### config.mk
export PLATFORM = ihp-sg13g2
export DESIGN_NAME = fetch_unit
export DESIGN_NICKNAME = d
export VERILOG_FILES = /design/src/rtl/fetch_pkg.sv /design/src/rtl/fetch_fifo.sv /design/src/rtl/fetch_unit.sv
export SDC_FILE = /design/constraint.sdc
export NUM_CORES = 1
export LEC_CHECK = 0
export ABC_AREA = 1
export BUFFER_PORTS_ARGS = -buffer_cell sg13g2_buf_1
export CORE_MARGIN = 17
export CORE_UTILIZATION = 62
export DETAILED_ROUTE_END_ITERATION = 6
export PLACE_DENSITY = 0.87
export SLEW_MARGIN = 20
export SYNTH_ARGS = -nofsm -noshare
export SYNTH_HDL_FRONTEND = slang
export SYNTH_HIERARCHICAL = 1
export SYNTH_SLANG_ARGS = --single-unit
### constraint.sdc
create_clock -name clk -period 5.7 [get_ports clk]
set_input_delay 1.14 -clock clk [delete_from_list [all_inputs] [get_ports clk]]
set_output_delay 1.14 -clock clk [all_outputs]
set_load 0.05 [all_outputs]
### src/rtl/fetch_pkg.sv
// Shared constants, widths and the buffered-instruction type for the fetch stage.
package fetch_pkg;

  localparam logic [31:0] NOP_INSTR        = 32'h0000_0013;
  localparam logic [31:0] DEFAULT_RESET_PC = 32'h0000_0000;

  // Pointer width of a DEPTH-entry buffer; counters are one bit wider.
  function automatic int ptr_w(input int depth);
    return $clog2(depth);
  endfunction

  typedef struct packed {
    logic [31:0] pc;
    logic [31:0] instr;
  } fetch_entry_t;

endpackage

### src/rtl/fetch_fifo.sv
// Generic DEPTH-entry synchronous FIFO with flush; head visible combinationally, push-to-head 1 cycle.
// No internal backpressure: the owner guarantees push only when a slot is free (push+pop when full is fine).
module fetch_fifo
  import fetch_pkg::*;
#(
  parameter int DEPTH = 2,
  localparam int PTR_W = ptr_w(DEPTH)
) (
  input  logic             clk,
  input  logic             reset,
  input  logic             flush,
  input  logic             push,
  input  fetch_entry_t     push_dat,
  input  logic             pop,
  output fetch_entry_t     head_dat,
  output logic [PTR_W:0]   count
);

  localparam logic [PTR_W-1:0] PTR_ONE = PTR_W'(1);
  localparam logic [PTR_W:0]   CNT_ONE = (PTR_W+1)'(1);

  fetch_entry_t     mem [DEPTH];
  logic [PTR_W-1:0] wr_ptr;
  logic [PTR_W-1:0] rd_ptr;

  always_ff @(posedge clk) begin
    if (reset || flush) begin
      wr_ptr <= '0;
      rd_ptr <= '0;
      count  <= '0;
    end else begin
      if (push) wr_ptr <= wr_ptr + PTR_ONE;
      if (pop)  rd_ptr <= rd_ptr + PTR_ONE;
      case ({push, pop})
        2'b10:   count <= count + CNT_ONE;
        2'b01:   count <= count - CNT_ONE;
        default: count <= count;
      endcase
    end
  end

  always_ff @(posedge clk) begin
    if (push && !flush) mem[wr_ptr] <= push_dat;
  end

  assign head_dat = mem[rd_ptr];

endmodule

### src/rtl/fetch_unit.sv
// Fetch stage: owns the PC, keeps up to DEPTH requests+buffered words in flight, redirect flushes; rvalid->instr_valid 1 cycle
// (0 cycles with FETCH_BYPASS_EN when the buffer is empty). Requests stall while buffer+in-flight reach DEPTH.
module fetch_unit
  import fetch_pkg::*;
#(
  parameter int          DEPTH    = 2,
  parameter int          ADDR_W   = 11,
  parameter logic [31:0] RESET_PC = DEFAULT_RESET_PC
) (
  input  logic              clk,
  input  logic              reset,
  input  logic              redirect_valid,
  input  logic [31:0]       redirect_pc,
  output logic              imem_req,
  output logic [ADDR_W-1:0] imem_addr,
  input  logic              imem_gnt,
  input  logic              imem_rvalid,
  input  logic [31:0]       imem_rdata,
  output logic              instr_valid,
  input  logic              instr_ready,
  output logic [31:0]       instr,
  output logic [31:0]       instr_pc
);

  localparam int               CNT_W   = ptr_w(DEPTH) + 1;
  localparam logic [CNT_W-1:0] CNT_ONE = CNT_W'(1);
  localparam logic [CNT_W:0]   CREDITS = (CNT_W+1)'(DEPTH);

  logic [31:0]      fetch_pc;
  logic [31:0]      resp_pc;
  logic [CNT_W-1:0] outstanding;
  logic [CNT_W-1:0] outstanding_nxt;
  logic [CNT_W-1:0] discard;
  logic [CNT_W-1:0] fifo_count;
  logic             accept;
  logic             rsp;
  logic             keep;
  logic             bypass;
  logic             push;
  logic             pop;
  fetch_entry_t     head_dat;
  fetch_entry_t     push_dat;

  assign imem_addr = fetch_pc[ADDR_W+1:2];
  assign imem_req  = !reset && !redirect_valid &&
                     (({1'b0, fifo_count} + {1'b0, outstanding}) < CREDITS);
  assign accept    = imem_req && imem_gnt;
  // A response with nothing outstanding can only belong to a request from before reset.
  assign rsp       = imem_rvalid && (outstanding != '0);
  assign keep      = rsp && !redirect_valid && (discard == '0);

`ifdef FETCH_BYPASS_EN
  assign bypass = keep && (fifo_count == '0);
`else
  assign bypass = 1'b0;
`endif

  assign instr_valid = !reset && ((fifo_count != '0) || bypass);
  assign pop         = !reset && !redirect_valid && instr_ready && (fifo_count != '0);
  assign push        = keep && !(bypass && instr_ready);
  assign push_dat    = '{pc: resp_pc, instr: imem_rdata};

  always_comb begin
    instr    = NOP_INSTR;
    instr_pc = '0;
    if (instr_valid) begin
      if (fifo_count != '0) begin
        instr    = head_dat.instr;
        instr_pc = head_dat.pc;
      end else begin
        instr    = imem_rdata;
        instr_pc = resp_pc;
      end
    end
  end

  always_comb begin
    case ({accept, rsp})
      2'b10:   outstanding_nxt = outstanding + CNT_ONE;
      2'b01:   outstanding_nxt = outstanding - CNT_ONE;
      default: outstanding_nxt = outstanding;
    endcase
  end

  always_ff @(posedge clk) begin
    if (reset) begin
      fetch_pc    <= RESET_PC;
      resp_pc     <= RESET_PC;
      outstanding <= '0;
      discard     <= '0;
    end else if (redirect_valid) begin
      // Everything still in flight after this cycle belongs to the old stream.
      fetch_pc    <= redirect_pc & 32'hFFFF_FFFC;
      resp_pc     <= redirect_pc & 32'hFFFF_FFFC;
      outstanding <= outstanding_nxt;
      discard     <= outstanding_nxt;
    end else begin
      if (accept) fetch_pc <= fetch_pc + 32'd4;
      if (keep)   resp_pc  <= resp_pc + 32'd4;
      if (rsp && !keep) discard <= discard - CNT_ONE;
      outstanding <= outstanding_nxt;
    end
  end

  fetch_fifo #(.DEPTH(DEPTH)) u_fifo (
    .clk      (clk),
    .reset    (reset),
    .flush    (redirect_valid),
    .push     (push),
    .push_dat (push_dat),
    .pop      (pop),
    .head_dat (head_dat),
    .count    (fifo_count)
  );

endmodule
### ihp-sg13g2_excerpts/config.mk
# From ihp-sg13g2/config.mk (excerpt)
# A value set with ?= is a default, which the design's own settings replace.
export DONT_USE_CELLS += \
sg13g2_lgcp_1 \
sg13g2_sighold \
sg13g2_slgcp_1 \
sg13g2_dfrbp_2
export IO_PLACER_V ?= Metal2
export IO_PLACER_H ?= Metal3
export MIN_ROUTING_LAYER    ?= Metal2
export MAX_ROUTING_LAYER    ?= Metal5
### ihp-sg13g2_excerpts/tech.lef
# From ihp-sg13g2/lef/sg13g2_tech.lef (excerpt)
LAYER Metal2
  TYPE ROUTING ;
  DIRECTION VERTICAL ;
  PITCH 0.48 ;
  WIDTH 0.20 ;
END Metal2
LAYER Metal3
  TYPE ROUTING ;
  DIRECTION HORIZONTAL ;
  PITCH 0.42 ;
  WIDTH 0.20 ;
END Metal3
LAYER Metal4
  TYPE ROUTING ;
  DIRECTION VERTICAL ;
  PITCH 0.48 ;
  WIDTH 0.20 ;
END Metal4
LAYER Metal5
  TYPE ROUTING ;
  DIRECTION HORIZONTAL ;
  PITCH 0.42 ;
  WIDTH 0.20 ;
END Metal5
# From ihp-sg13g2/lef/sg13g2_stdcell.lef (excerpt)
SITE CoreSite
  CLASS CORE ;
  SIZE 0.48 BY 3.78 ;
END CoreSite
### ihp-sg13g2_excerpts/setRC.tcl
# From ihp-sg13g2/setRC.tcl (excerpt)
# Resistance in kohm and capacitance in pF, per um of wire. Final timing uses extracted values instead.
set_layer_rc -layer Metal2 -resistance 2.53519E-03 -capacitance 1.69121E-04
set_layer_rc -layer Metal3 -resistance 1.54329E-03 -capacitance 1.82832E-04
set_layer_rc -layer Metal4 -resistance 6.31424E-04 -capacitance 1.66454E-04
set_layer_rc -layer Metal5 -resistance 6.84051E-04 -capacitance 8.57431E-05
set_wire_rc -signal -resistance 2.07259E-03 -capacitance 1.73072E-04
set_wire_rc -clock -resistance 2.48603E-03 -capacitance 1.44812E-04
### ihp-sg13g2_excerpts/cells.lib
/* An excerpt, not the whole library; the values are those that the flow read. Cells: for some kinds
   of gate, the type with the most total area after synthesis of run 1. It also covers part of the
   worst setup path after synthesis of run 1. Some of that path's arcs have their delay table, with
   only the index points near the path's slews and loads. Everything else is left out. */
/* ihp-sg13g2/lib/sg13g2_stdcell_typ_1p20V_25C.lib */
library (sg13g2_stdcell_typ_1p20V_25C) {
  delay_model : table_lookup;
  capacitive_load_unit (1,pf);
  leakage_power_unit : "1pW";
  time_unit : "1ns";
  voltage_unit : "1V";
  nom_temperature : 25;
  nom_voltage : 1.2;
  operating_conditions (sg13g2_stdcell_typ_1p20V_25C) {
    process : 1;
    temperature : 25;
    voltage : 1.2;
  }
  lu_table_template (TIMING_DELAY_7x7ds1) {
    variable_1 : input_net_transition;
    variable_2 : total_output_net_capacitance;
  }
  cell (sg13g2_buf_1) {
    area : 7.2576;
    pin (X) {
      direction : "output";
      function : "A";
      timing () {
        related_pin : "A";
        timing_sense : positive_unate;
        timing_type : combinational;
        cell_fall (TIMING_DELAY_7x7ds1) {
          index_1 ("0.0966, 0.174");
          index_2 ("0.001, 0.0234, 0.039, 0.0648");
          values ( \
            "0.0854813, 0.142136, 0.177085, 0.234525", \
            "0.105421, 0.163464, 0.198522, 0.256115" \
          );
        }
      }
    }
    pin (A) {
      direction : "input";
      capacitance : 0.00226339;
      rise_capacitance : 0.00229273;
      fall_capacitance : 0.00223405;
    }
  }
  cell (sg13g2_buf_16) {
    area : 45.36;
    cell_leakage_power : 1385.39;
    pin (X) {
      direction : "output";
      function : "A";
    }
    pin (A) {
      direction : "input";
      capacitance : 0.0170499;
      rise_capacitance : 0.0173358;
      fall_capacitance : 0.016764;
    }
  }
  cell (sg13g2_dfrbpq_1) {
    area : 48.9888;
    cell_leakage_power : 510.516;
    pin (Q) {
      direction : "output";
      function : "IQ";
    }
    pin (CLK) {
      direction : "input";
      capacitance : 0.00276968;
      rise_capacitance : 0.00296935;
      fall_capacitance : 0.00253673;
    }
    pin (D) {
      direction : "input";
      capacitance : 0.00141962;
      rise_capacitance : 0.00140953;
      fall_capacitance : 0.00142972;
    }
    pin (RESET_B) {
      direction : "input";
      capacitance : 0.00508666;
      rise_capacitance : 0.00509659;
      fall_capacitance : 0.00507838;
    }
    ff (IQ,IQN) {
      clear : "RESET_B'";
      clocked_on : "CLK";
      next_state : "D";
    }
  }
  cell (sg13g2_inv_1) {
    area : 5.4432;
    pin (Y) {
      direction : "output";
      function : "!(A)";
      timing () {
        related_pin : "A";
        timing_sense : negative_unate;
        timing_type : combinational;
        cell_fall (TIMING_DELAY_7x7ds1) {
          index_1 ("0.3294, 0.6408");
          index_2 ("0.001, 0.0234");
          values ( \
            "0.0639681, 0.20284", \
            "0.0825663, 0.278092" \
          );
        }
      }
    }
    pin (A) {
      direction : "input";
      capacitance : 0.00286745;
      rise_capacitance : 0.0029192;
      fall_capacitance : 0.00281571;
    }
  }
  cell (sg13g2_nand2_1) {
    area : 7.2576;
    cell_leakage_power : 81.2456;
    pin (Y) {
      direction : "output";
      function : "!(A*B)";
    }
    pin (A) {
      direction : "input";
      capacitance : 0.00288593;
      rise_capacitance : 0.00292764;
      fall_capacitance : 0.00284422;
    }
    pin (B) {
      direction : "input";
      capacitance : 0.00297812;
      rise_capacitance : 0.00309603;
      fall_capacitance : 0.0028602;
    }
  }
  cell (sg13g2_nor2_1) {
    area : 7.2576;
    pin (Y) {
      direction : "output";
      function : "!(A+B)";
      timing () {
        related_pin : "A";
        timing_sense : negative_unate;
        timing_type : combinational;
        cell_rise (TIMING_DELAY_7x7ds1) {
          index_1 ("0.0186, 0.0966");
          index_2 ("0.0234, 0.039, 0.0648");
          values ( \
            "0.172917, 0.262696, 0.410879", \
            "0.20404, 0.294121, 0.442904" \
          );
        }
      }
    }
    pin (A) {
      direction : "input";
      capacitance : 0.00304068;
      rise_capacitance : 0.00301218;
      fall_capacitance : 0.00306918;
    }
    pin (B) {
      direction : "input";
      capacitance : 0.00291906;
      rise_capacitance : 0.00299277;
      fall_capacitance : 0.00284534;
    }
  }
  cell (sg13g2_nor2b_1) {
    area : 9.072;
    pin (Y) {
      direction : "output";
      function : "!(A+!B_N)";
      timing () {
        related_pin : "A";
        timing_sense : negative_unate;
        timing_type : combinational;
        cell_rise (TIMING_DELAY_7x7ds1) {
          index_1 ("0.0186, 0.0966, 0.174");
          index_2 ("0.0234, 0.039, 0.0648");
          values ( \
            "0.168088, 0.258256, 0.406608", \
            "0.20336, 0.293643, 0.442558", \
            "0.236802, 0.328509, 0.477004" \
          );
        }
      }
    }
    pin (A) {
      direction : "input";
      capacitance : 0.00292348;
      rise_capacitance : 0.00299738;
      fall_capacitance : 0.00284958;
    }
    pin (B_N) {
      direction : "input";
      capacitance : 0.00226593;
      rise_capacitance : 0.00229613;
      fall_capacitance : 0.00223574;
    }
  }
  cell (sg13g2_o21ai_1) {
    area : 9.072;
    cell_leakage_power : 126.64;
    pin (Y) {
      direction : "output";
      function : "!((A1+A2)*B1)";
    }
    pin (A1) {
      direction : "input";
      capacitance : 0.00337155;
      rise_capacitance : 0.00346418;
      fall_capacitance : 0.00327892;
    }
    pin (A2) {
      direction : "input";
      capacitance : 0.0033406;
      rise_capacitance : 0.00352754;
      fall_capacitance : 0.00315366;
    }
    pin (B1) {
      direction : "input";
      capacitance : 0.00320963;
      rise_capacitance : 0.00329962;
      fall_capacitance : 0.00311964;
    }
  }
}
# The excerpt's cells in the synthesized netlist of run 1
[synth_cell_usage]
columns = ["lib_cell", "n", "area_um2"]
rows = [
  ["dfrbpq_1", 178, 8720.0],
  ["o21ai_1", 166, 1506.0],
  ["nand2_1", 181, 1313.6],
  ["buf_16", 26, 1179.4],
  ["inv_1", 128, 696.7],
  ["nor2b_1", 63, 571.5],
  ["nor2_1", 28, 203.2],
  ["buf_1", 22, 159.7],
  ["other types (25)", 218, 2862.9],
  ["all cells", 1010, 17213.0],
]

# Worst setup path after synthesis of run 1, arc by arc
# No wires, ideal clock.
[synth_launch]
kind = "input -> output"
input_arrival_ns = 1.1400
[synth_path_arcs]
columns = ["lib_cell", "arc", "edges", "input_transition_ns", "fanout", "load_cap_pF", "arc_delay_ns", "t_out_ns"]
rows = [
  ["nor2_1", "A->Y", "fall->rise", 0.0000, 5, 0.0624, 0.3892, 1.5292],
  ["inv_1", "A->Y", "rise->fall", 0.5200, 7, 0.0162, 0.1935, 1.7227],
  ["buf_1", "A->X", "fall->fall", 0.1470, 10, 0.0285, 0.1674, 1.8902],
  ["nor2b_1", "A->Y", "fall->rise", 0.0962, 1, 0.0500, 0.3570, 2.2471],
]
[synth_path_end]
arrival_time_ns = 2.2471
required_ns = 4.5600
slack_ns = 2.3129

==> results of run 1 <==
[cells in the mapped netlist, types with 4 or more instances]
cell | instances | area share, %
o21ai_1 | 166 | 8.7
a21o_1 | 4 | 0.30
a22oi_1 | 5 | 0.32
nor2_1 | 28 | 1.2
mux2_1 | 64 | 6.7
buf_16 | 26 | 6.9
inv_1 | 128 | 4.0
nand4_1 | 5 | 0.32
nor3_2 | 5 | 0.47
nor2b_1 | 63 | 3.3
dfrbpq_1 | 178 | 51
buf_1 | 22 | 0.93
a21oi_1 | 38 | 2.0
xnor2_1 | 7 | 0.59
nand3_1 | 32 | 1.7
nand2b_1 | 5 | 0.26
nand2_1 | 181 | 7.6
buf_2 | 7 | 0.37
nor3_1 | 6 | 0.32
a221oi_1 | 21 | 1.8
[per-stage QoR]
| step | util (%) | hold slack (ns) | std cells |
|---|---|---|---|
| 6_report | 75.1 | 0.285 | 1421 |
| 2_1_floorplan | - | 0.266 | 1187 |
| 3_5_place_dp | 69.3 | 0.280 | 1358 |
| 4_1_cts | 75.1 | 0.289 | 1421 |
| 5_1_grt | 75.1 | 0.299 | 1421 |
| 3_3_place_gp | 69.3 | 0.276 | 1358 |
[routing by layer]
metal,vias to the layer above,share of wire (%),global-route usage [%]
Metal1,4089,-,-
Metal2,3362,54,25.0
Metal3,155,44,15.5
Metal4,0,2.7,0.0222
Metal5,-,0,0
[layout make-up]
cell class                      instances  area, µm²  area share (%)
Clock buffer                           49       1500            7.42
Sequential cell                       178       8720            43.0
Inverter                              129        708            3.49
Tie cell                              180       1310            6.44
Multi-Input combinational cell        642       6300            31.1
Timing Repair Buffer                  229       1660            8.20
Clock inverter                         14       76.2           0.376
[where the power goes]
part           switching (mW)  total (mW)  internal [mW]
registers              0.0636        2.01           1.94
clock network           0.395        1.23          0.839
logic                   0.155       0.354          0.199
[worst min-delay path: stages, from the launching register on]
cell and delay, ns:
dfrbpq_1 0.17, nand2_1 0.04, o21ai_1 0.04
[state kept, by name, indices dropped and copies added (netlist names), named ones only]
register and flops:
discard 2, resp_pc 30, u_fifo/wr_ptr 1, fetch_pc 11
u_fifo/mem 128, u_fifo/rd_ptr 1, u_fifo/count 2, outstanding 2
[final timing paths]
check,endpoint,slack (ns),cells past startpoint
min,u_fifo/mem[0][36]$_DFFE_PP_,0.29,2
min reg2reg,u_fifo/mem[0][36]$_DFFE_PP_,0.29,2
max,instr_pc[25],1.93,7
max reg2reg,resp_pc[31]$_SDFFE_PP0P_,2.67,15
[kinds of logic after synthesis]
kind of cell | count (synthesis)
simple gates | 333
other cells | 3
xor+xnor | 10
mux | 64
flops | 178
compound gates | 235
buf+inv | 187
==> metrics, run 1 <==
cell area after synthesis=0.0172 mm²; accumulated negative setup slack=0 ns; area share of xor/xnor cells in the synthesized design=0.843%; Worst path top cell family by delay=buffers and inverters; via count=7,606; starting density of the core=63.8%; Routability Congestion=0.524; initial antenna violation count=0; slew margin rel.=82.4%; H-Tree Depth=5; sequential area share after synthesis=50.7%; Port Buffers=144; Cells after Synth=1,010; wire length of the first global-routing pass=47,400 µm; Metal3 WL=12,900 µm; RSZ-0062 raised after global routing=false; final critical-path required period=3.77 ns; Die W=201 µm; top library cells by usage in the layout, fill and taps aside=buf_1, nand2_1, dfrbpq_1, tiehi, o21ai_1; area of placed instances=0.0187 mm²; final std cell area, no fill=0.0203 mm²; pin count of the biggest net entering global routing=17; maximum clock frequency=0.265 GHz; number of clock buffers inserted by TritonCTS=49; wirelength, routed=29,600 µm; vias per cell=5.35; launching element type of the critical path=input pin; worst clock skew on the final layout=0.00498 ns; Total Power Consumption=3.59 mW; post-layout net count=1,479; clock edge transition at the registers on the reported setup and hold paths=0.03 ns; total clock sinks=178; most common cell type on the critical path=buf_1; Top FF cell, synth=dfrbpq_1; hold-fix buffers at CTS=0; violations in the final reports=fanout limit; Gates resized, CTS repair=0; Static Leakage=538 nW; Buf+Inv Stages, Crit Path=5; Metal4 layer wire length in the routed design=792 µm; maximum number of buffers from clock root to sink=3; antenna viol nets, final=0; pwr dens=177 mW/mm²; Least-Margin Pin Slew=0.442 ns; critical path required time=4.56 ns; signed area change from the synthesized netlist to the final layout=17.8%; die footprint=0.0403 mm²; Post-Synthesis Mean Instance Area=17.0 µm²; hold wc startpoint=u_fifo/mem[0][36]$_DFFE_PP_; critical path peak fanout=8; worst-case setup slack after placement=1.91 ns; slowest cell delay on critical path=0.38 ns; first drt pass iteration count=4; largest vdd supply drop=3490 µV; mux share of post-synthesis cell area=6.75%; detailed placer's ending HPWL=22,600 µm; simple-gate area share of the yosys netlist=15.8%; source of the worst register-to-register timing path=resp_pc[2]$_SDFFE_PP0P_; Synth cell types=33; Std-Cell Rows=43; critical path launch point=reset; max-capacitance violation count=0; cells along the critical path=buf_1 -> nor2_1 -> inv_1 -> buf_1 -> buf_1 -> nor2b_1 -> buf_1; largest family of logic cells by synthesized area=simple AND/OR/NAND/NOR gates; warnings from Yosys=4; average wire per cell in the routed design=20.8 µm; register bit count reported by yosys=178; endpoint type of the worst setup path=output port; global route total overflow=0; ratio of final minimum period to clock period=66.1%; fill cell total of the finished layout=1,196; Metal2 layer wirelength in the final routing=15,900 µm; Antenna diodes=0; source-to-sink clock delay at the later pin of the worst-skew pair=0.37 ns; share of final-layout standard cells stronger than drive strength 1=4.29%; outcome=finished, violations left; detailed-route DRC error count=0; master of the slowest instance on the critical path=nor2_1; number of setup violations in the final report=0; setup repair bufs after CTS=0; most common cell after layout, fill and taps aside=buf_1; crit path DAT=2.63 ns; violation count after the first detailed-route iteration=312; number of max-slew violations in the final report=0; Worst Slack Setup Final=1.93 ns; Crit Path Class=input pin to output port; Tightest Hold Check Type=flop to flop; CORE AREA=0.0270 mm²; via count of the first global-routing pass=7,745; CTS tree=built; height of the chip=201 µm; Compound-Gate Fraction of Synth Area=13.2%; total routing usage reported by global routing=9.88%; pins over their fanout limit=1; total I/O pin count=147; Hold Vio Cnt, Final=0; # Taps=0; library cell used as clock root buffer=buf_8
Power figures use the tool's default switching activity.
==> run 2: changes to the inputs <==
--- a/config.mk
+++ b/config.mk
@@ -5,12 +5,12 @@
 export SDC_FILE = /design/constraint.sdc
 export NUM_CORES = 1
 export LEC_CHECK = 0
-export ABC_AREA = 1
+export ABC_AREA = 0
 export BUFFER_PORTS_ARGS = -buffer_cell sg13g2_buf_1
 export CORE_MARGIN = 17
-export CORE_UTILIZATION = 62
+export CORE_UTILIZATION = 52
 export DETAILED_ROUTE_END_ITERATION = 6
-export PLACE_DENSITY = 0.87
+export PLACE_DENSITY = 0.78
 export SLEW_MARGIN = 20
 export SYNTH_ARGS = -nofsm -noshare
 export SYNTH_HDL_FRONTEND = slang
==> constraint.sdc (replaced) <==
create_clock -name clk -period 3.18 [get_ports clk]
set_input_delay 0.636 -clock clk [delete_from_list [all_inputs] [get_ports clk]]
set_output_delay 0.636 -clock clk [all_outputs]
set_load 0.05 [all_outputs]
==> metrics, run 2 <==
outcome=finished, violations left (unchanged); violations in the final reports=fanout limit (unchanged); violation count after the first detailed-route iteration=270 (was 312); accumulated negative setup slack=0 ns (unchanged); # Taps=0 (unchanged); largest registers=u_fifo/mem: 128 flops, resp_pc: 30 flops, fetch_pc: 11 flops (unchanged); share of the synthesized area in the top cell type=52.5% (was 50.7%); Routability Congestion=0.538 (was 0.524); cells along the critical path=buf_1 -> nor2_1 -> buf_1 -> buf_1 -> buf_1 -> and2_1 -> buf_1 (was buf_1 -> nor2_1 -> inv_1 -> buf_1 -> buf_1 -> nor2b_1 -> buf_1); CTS tree=built (unchanged); critical path peak fanout=8 (unchanged); wire length of the first global-routing pass=45,100 µm (was 47,400 µm); master of the slowest instance on the critical path=buf_1 (was nor2_1); first drt pass iteration count=4 (unchanged); Largest register FFs=128 (unchanged); pin count of the biggest net entering global routing=17 (unchanged); Least-Margin Pin Slew=0.471 ns (was 0.442 ns); top cells by count, synth=mux2_1, dfrbpq_1, and2_1 (was nand2_1, dfrbpq_1, o21ai_1); Hold Vio Cnt, Final=0 (unchanged); hold-fix buffers at CTS=0 (unchanged); global route total overflow=0 (unchanged); Buf+Inv Stages, Crit Path=5 (unchanged); area share of xor/xnor cells in the synthesized design=2.27% (was 0.843%); pins over their fanout limit=1 (unchanged); maximum clock frequency=0.417 GHz; Total Power Consumption=5.80 mW (was 3.59 mW); vias per cell=5.33 (was 5.35); Crit Path Class=input pin to output port (unchanged); number of max-slew violations in the final report=0 (unchanged); library cell used as clock root buffer=buf_8 (unchanged); wirelength, routed=28,900 µm (was 29,600 µm); source-to-sink clock delay at the later pin of the worst-skew pair=0.37 ns (about the same); die footprint=0.0453 mm² (was 0.0403 mm²); Post-Synthesis Mean Instance Area=21.6 µm² (was 17.0 µm²); detailed placer's ending HPWL=22,600 µm (about the same); final critical-path required period=2.40 ns; mux share of post-synthesis cell area=22.3% (was 6.75%); Compound-Gate Fraction of Synth Area=3.92% (was 13.2%); Gates resized, CTS repair=0 (unchanged); height of the chip=213 µm (was 201 µm); hold slack=0.314 ns (was 0.285 ns); initial antenna violation count=0 (unchanged); crit path DAT=1.76 ns (was 2.63 ns); setup repair bufs after CTS=0 (unchanged); sequential area share after synthesis=52.5% (was 50.7%); total clock sinks=178 (unchanged); clock edge transition at the registers on the reported setup and hold paths=0.03 ns (about the same); Tightest Hold Check Type=flop to flop (unchanged); pwr dens=287 mW/mm² (was 177 mW/mm²); total I/O pin count=147 (unchanged); launching element type of the critical path=input pin (unchanged); RSZ-0062 raised after global routing=false (unchanged); share of final-layout standard cells stronger than drive strength 1=5.76% (was 4.29%); Static Leakage=801 nW (was 538 nW); most common cell in the netlist=mux2_1 (was nand2_1); max-capacitance violation count=0 (unchanged); Top FF cell, synth=dfrbpq_1 (unchanged); simple-gate area share of the yosys netlist=12.4% (was 15.8%); largest family of logic cells by synthesized area=multiplexers (was simple AND/OR/NAND/NOR gates); slowest cell delay on critical path=0.21 ns (was 0.38 ns); via count of the first global-routing pass=6,740 (was 7,745); cell area after synthesis=0.0166 mm² (was 0.0172 mm²); Antenna diodes=0 (unchanged); Worst R2R Setup Slack=1.36 ns (was 2.67 ns); Worst path top cell family by delay=buffers and inverters (unchanged); CORE AREA=0.0310 mm² (was 0.0270 mm²); total routing usage reported by global routing=8.56% (was 9.88%); worst reg2reg path endpoint=u_fifo/mem[0][62]$_DFFE_PP_ (was resp_pc[31]$_SDFFE_PP0P_); top library cells by usage in the layout, fill and taps aside=buf_1, mux2_1, dfrbpq_1, tiehi, and2_1 (was buf_1, nand2_1, dfrbpq_1, tiehi, o21ai_1); endpoint type of the worst setup path=output port (unchanged); ratio of final minimum period to clock period=75.3%; most common cell type on the critical path=buf_1 (unchanged); Std-Cell Rows=46 (was 43); register containing the most flip-flops in the final layout=u_fifo/mem (unchanged); starting density of the core=53.7% (was 63.8%); Synth cell types=35 (was 33); worst clock skew on the final layout=0.00727 ns (was 0.00498 ns); most common cell after layout, fill and taps aside=buf_1 (unchanged); number of setup violations in the final report=0 (unchanged); register bit count reported by yosys=178 (unchanged); Port Buffers=144 (unchanged); warnings from Yosys=4 (unchanged); Cells after Synth=769 (was 1,010); Worst Reg2Reg Path Length in Cells=8 (was 15); source of the worst register-to-register timing path=outstanding[0]$_SDFF_PP0_ (was resp_pc[2]$_SDFFE_PP0P_); maximum number of buffers from clock root to sink=3 (unchanged); H-Tree Depth=5 (unchanged); signed area change from the synthesized netlist to the final layout=21.5% (was 17.8%); number of instances on the worst hold path=1 (was 2); Die W=213 µm (was 201 µm); antenna viol nets, final=0 (unchanged); slew margin rel.=81.2% (was 82.4%); post-layout net count=1,238 (was 1,479); detailed-route DRC error count=0 (unchanged); ranking of synthesized cells by area=dfrbpq_1, mux2_1, buf_16, and2_1, a21oi_1 (was dfrbpq_1, o21ai_1, nand2_1, buf_16, mux2_1); number of clock buffers inserted by TritonCTS=49 (unchanged); cell taking the most area after synthesis=dfrbpq_1 (unchanged); largest vdd supply drop=3460 µV (was 3490 µV); average wire per cell in the routed design=24.5 µm (was 20.8 µm); endpoint with the worst hold slack=u_fifo/mem[1][42]$_DFFE_PP_ (was u_fifo/mem[0][36]$_DFFE_PP_); critical path required time=2.54 ns (was 4.56 ns); via count=6,284 (was 7,606); hold wc startpoint=u_fifo/mem[1][42]$_DFFE_PP_ (was u_fifo/mem[0][36]$_DFFE_PP_)
## run 2: cell types whose count changed in the layout (fill, tap and decap cells not counted), sizes merged, moves of 12 or more
cell / previous run / this run
a221oi: 21 / 3
inv: 143 / 28
nor2b: 63 / 9
nor4: 1 / 19
nand3: 32 / 12
xnor2: 7 / 19
and2: 0 / 68
mux2: 64 / 204
nand2: 183 / 25
o21ai: 166 / 24
## run 2: cell families (layout without fill, tap and decap cells)
family | Yosys count | in the layout
buf+inv | 65 | 297
other cells | 3 | 182
xor+xnor | 26 | 26
compound gates | 69 | 69
mux | 204 | 204
simple gates | 224 | 224
flops | 178 | 178
## run 2: routing by layer
| layer | wire length [µm] | track usage, % | vias to the layer above |
|---|---|---|---|
| Metal2 | 15300 | 21.4 | 2732 |
| Metal1 | - | - | 3473 |
| Metal4 | 667 | 0.0682 | 0 |
| Metal5 | 0 | 0 | - |
| Metal3 | 12900 | 13.6 | 79 |
## run 2: worst register-to-register path, stage delays in order, from the launching register on
cell      delay, ns
dfrbpq_1       0.21
o21ai_1        0.18
nor3_1         0.13
buf_1          0.20
inv_2          0.06
nor3_2         0.29
buf_8          0.18
buf_1          0.24
mux2_1         0.22
## run 2: power breakdown
group / total, mW / switching (mW) / internal (mW)
registers: 3.29 / 0.0679 / 3.22
logic: 0.286 / 0.135 / 0.151
clock network: 2.23 / 0.720 / 1.50
total: 5.80 / 0.922 / 4.88
## run 2: cell type report
cell class | instances | area [µm²]
fillers | 1477 | 10800
repair buffers | 220 | 1710
flip-flops and latches | 178 | 8720
clock buffers | 49 | 1500
inverters | 14 | 78.0
clock inverters | 14 | 76.2
tie cells | 182 | 1320
multi-input cells | 523 | 6790
## run 2: metrics by stage
stage	utilization (%)	worst slack, ns	instance area [µm²]	std cells
CTS	65.2	0.746	20200	1180
global route	65.2	0.644	20200	1180
global placement	60.1	0.801	18600	1117
finish	65.2	0.785	20200	1180
floorplan	-	1.09	17900	948
detailed placement	60.1	0.746	18600	1117
## run 2: worst max path at each step
stage	startpoint	endpoint	slack, ns	cells past startpoint
after floorplan	reset	instr[0]	1.09	4
after global placement	reset	instr[15]	0.80	7
after detailed placement	reset	instr[17]	0.75	7
after CTS	reset	instr[17]	0.75	7
after global routing	u_fifo/count[0]$_SDFFE_PP0P_	instr[17]	0.64	7
final	reset	instr[17]	0.78	7
==> run 3: changes to the inputs <==
--- a/config.mk
+++ b/config.mk
@@ -8,9 +8,9 @@
 export ABC_AREA = 0
 export BUFFER_PORTS_ARGS = -buffer_cell sg13g2_buf_1
 export CORE_MARGIN = 17
-export CORE_UTILIZATION = 52
+export CORE_UTILIZATION = 58
 export DETAILED_ROUTE_END_ITERATION = 6
-export PLACE_DENSITY = 0.78
+export PLACE_DENSITY = 0.83
 export SLEW_MARGIN = 20
 export SYNTH_ARGS = -nofsm -noshare
 export SYNTH_HDL_FRONTEND = slang
==> constraint.sdc (replaced) <==
create_clock -name clk -period 2.25 [get_ports clk]
set_input_delay 0.45 -clock clk [delete_from_list [all_inputs] [get_ports clk]]
set_output_delay 0.45 -clock clk [all_outputs]
set_load 0.05 [all_outputs]
==> metrics, run 3 (same netlist as run 2, synthesis figures left out) <==
critical path required time=1.80 ns (was 2.54 ns); Tightest Hold Check Type=input pin to flop (was flop to flop); CORE AREA=0.0281 mm² (was 0.0310 mm²); final std cell area, no fill=0.0212 mm² (was 0.0202 mm²); wirelength, routed=30,500 µm (was 28,900 µm); Gates resized, CTS repair=0 (unchanged); pwr dens=388 mW/mm² (was 287 mW/mm²); total placed cells including tap cells=1,117 (unchanged); final non-filler cell total=1,180 (unchanged); hold-fix buffers at CTS=0 (unchanged); via count=6,490 (was 6,284); largest registers=u_fifo/mem: 128 flops, resp_pc: 30 flops, fetch_pc: 11 flops (unchanged); Std-Cell Rows=44 (was 46); fraction of the core area covered by cells at the end of the flow=75.4% (was 65.2%); top library cells by usage in the layout, fill and taps aside=mux2_1, dfrbpq_1, tiehi, buf_1, buf_8 (was buf_1, mux2_1, dfrbpq_1, tiehi, and2_1); wire length of the first global-routing pass=47,600 µm (was 45,100 µm); total routing usage reported by global routing=9.91% (was 8.56%); maximum clock frequency=0.508 GHz; first drt pass iteration count=4 (unchanged); via count of the first global-routing pass=6,852 (was 6,740); total I/O pin count=147 (unchanged); vias per cell=5.50 (was 5.33); violations in the final reports=fanout limit (unchanged); worst-case setup slack after placement=0.0677 ns (was 0.746 ns); slew margin rel.=82.9% (was 81.2%); height of the chip=203 µm (was 213 µm); detailed-route DRC error count=0 (unchanged); setup repair bufs after CTS=0 (unchanged); H-Tree Depth=5 (unchanged); Port Buffers=144 (unchanged); number of max-slew violations in the final report=0 (unchanged); antenna viol nets, final=0 (unchanged); max-capacitance violation count=0 (unchanged); largest vdd supply drop=4110 µV (was 3460 µV); detailed placer's ending HPWL=22,700 µm (was 22,600 µm); most common cell after layout, fill and taps aside=mux2_1 (was buf_1); die footprint=0.0413 mm² (was 0.0453 mm²); area of placed instances=0.0196 mm² (was 0.0186 mm²); Worst R2R Setup Slack=0.37 ns (was 1.36 ns); critical path peak fanout=8 (unchanged); library cell used as clock root buffer=buf_8 (unchanged); Static Leakage=616 nW (was 801 nW); CTS tree=built (unchanged); Total Power Consumption=8.22 mW (was 5.80 mW); worst setup path endpoint=instr[0] (was instr[17]); maximum number of buffers from clock root to sink=3 (unchanged); RSZ-0062 raised after global routing=false (unchanged); source-to-sink clock delay at the later pin of the worst-skew pair=0.37 ns (about the same); worst reg2reg path endpoint=u_fifo/mem[1][35]$_DFFE_PP_ (was u_fifo/mem[0][62]$_DFFE_PP_); share of final-layout standard cells stronger than drive strength 1=11.1% (was 5.76%); number of clock buffers inserted by TritonCTS=49 (unchanged); outcome=finished, violations left (unchanged); ratio of final minimum period to clock period=87.5%; clock edge transition at the registers on the reported setup and hold paths=0.03 ns (about the same); number of instances on the worst hold path=3 (was 1); Hold Vio Cnt, Final=0 (unchanged); average wire per cell in the routed design=25.9 µm (was 24.5 µm); launching element type of the critical path=flop (was input pin); final critical-path required period=1.97 ns; signed area change from the synthesized netlist to the final layout=27.5% (was 21.5%); initial antenna violation count=0 (unchanged); Largest register FFs=128 (unchanged); global route total overflow=0 (unchanged); Worst Slack Setup Final=0.282 ns (was 0.785 ns); fill cell total of the finished layout=1,079 (was 1,477); # Taps=0 (unchanged); crit path DAT=1.52 ns (was 1.76 ns); Crit Path Class=flop to output port (was input pin to output port); number of setup violations in the final report=0 (unchanged); pins over their fanout limit=1 (unchanged); violation count after the first detailed-route iteration=322 (was 270); accumulated negative setup slack=0 ns (unchanged); hold slack=0.255 ns (was 0.314 ns); worst clock skew on the final layout=0.00647 ns (was 0.00727 ns); pin count of the biggest net entering global routing=17 (unchanged); Worst Reg2Reg Path Length in Cells=6 (was 8); register containing the most flip-flops in the final layout=u_fifo/mem (unchanged); total clock sinks=178 (unchanged); Routability Congestion=0.542 (was 0.538); Antenna diodes=0 (unchanged); Die W=203 µm (was 213 µm); Least-Margin Pin Slew=0.428 ns (was 0.471 ns); endpoint type of the worst setup path=output port (unchanged); post-layout net count=1,238 (unchanged); source of the worst register-to-register timing path=outstanding[0]$_SDFF_PP0_ (unchanged); starting density of the core=59.2% (was 53.7%)
## run 3: worst min path at each step
| stage | from | to |
|---|---|---|
| 3_5_place_dp | u_fifo/mem[0][32]$_DFFE_PP_ | u_fifo/mem[0][32]$_DFFE_PP_ |
| 5_1_grt | redirect_pc[30] | resp_pc[30]$_SDFFE_PP0P_ |
| 2_1_floorplan | resp_pc[29]$_SDFFE_PP0P_ | resp_pc[29]$_SDFFE_PP0P_ |
| 3_3_place_gp | u_fifo/mem[0][4]$_DFFE_PP_ | u_fifo/mem[0][4]$_DFFE_PP_ |
| 6_report | redirect_pc[30] | resp_pc[30]$_SDFFE_PP0P_ |
| 4_1_cts | redirect_pc[30] | resp_pc[30]$_SDFFE_PP0P_ |
## run 3: final cells by class
cell class	count	area [µm²]	area share (%)
Sequential cell	178	8720	41.1
Multi-Input combinational cell	523	6790	32.0
Timing Repair Buffer	220	2710	12.8
Clock buffer	49	1500	7.09
Tie cell	182	1320	6.23
Inverter	14	78.0	0.368
Clock inverter	14	76.2	0.359
## run 3: layer usage
metal   GRT usage [%]  wire [µm]  vias to the layer above
Metal5              0         11                        -
Metal4          0.161        640                        2
Metal3           14.8      12800                      119
Metal2           26.0      17100                     2894
Metal1              -          -                     3475
## run 3: critical path: stages, from the launching register on
cell,delay (ns)
dfrbpq_1,0.33
buf_8,0.16
buf_1,0.22
mux2_1,0.22
nand2b_1,0.11
buf_8,0.11
## run 3: report_power, final
group	switching (mW)	internal (mW)
Combinational	0.194	0.216
Clock	1.02	2.13
Sequential	0.101	4.56
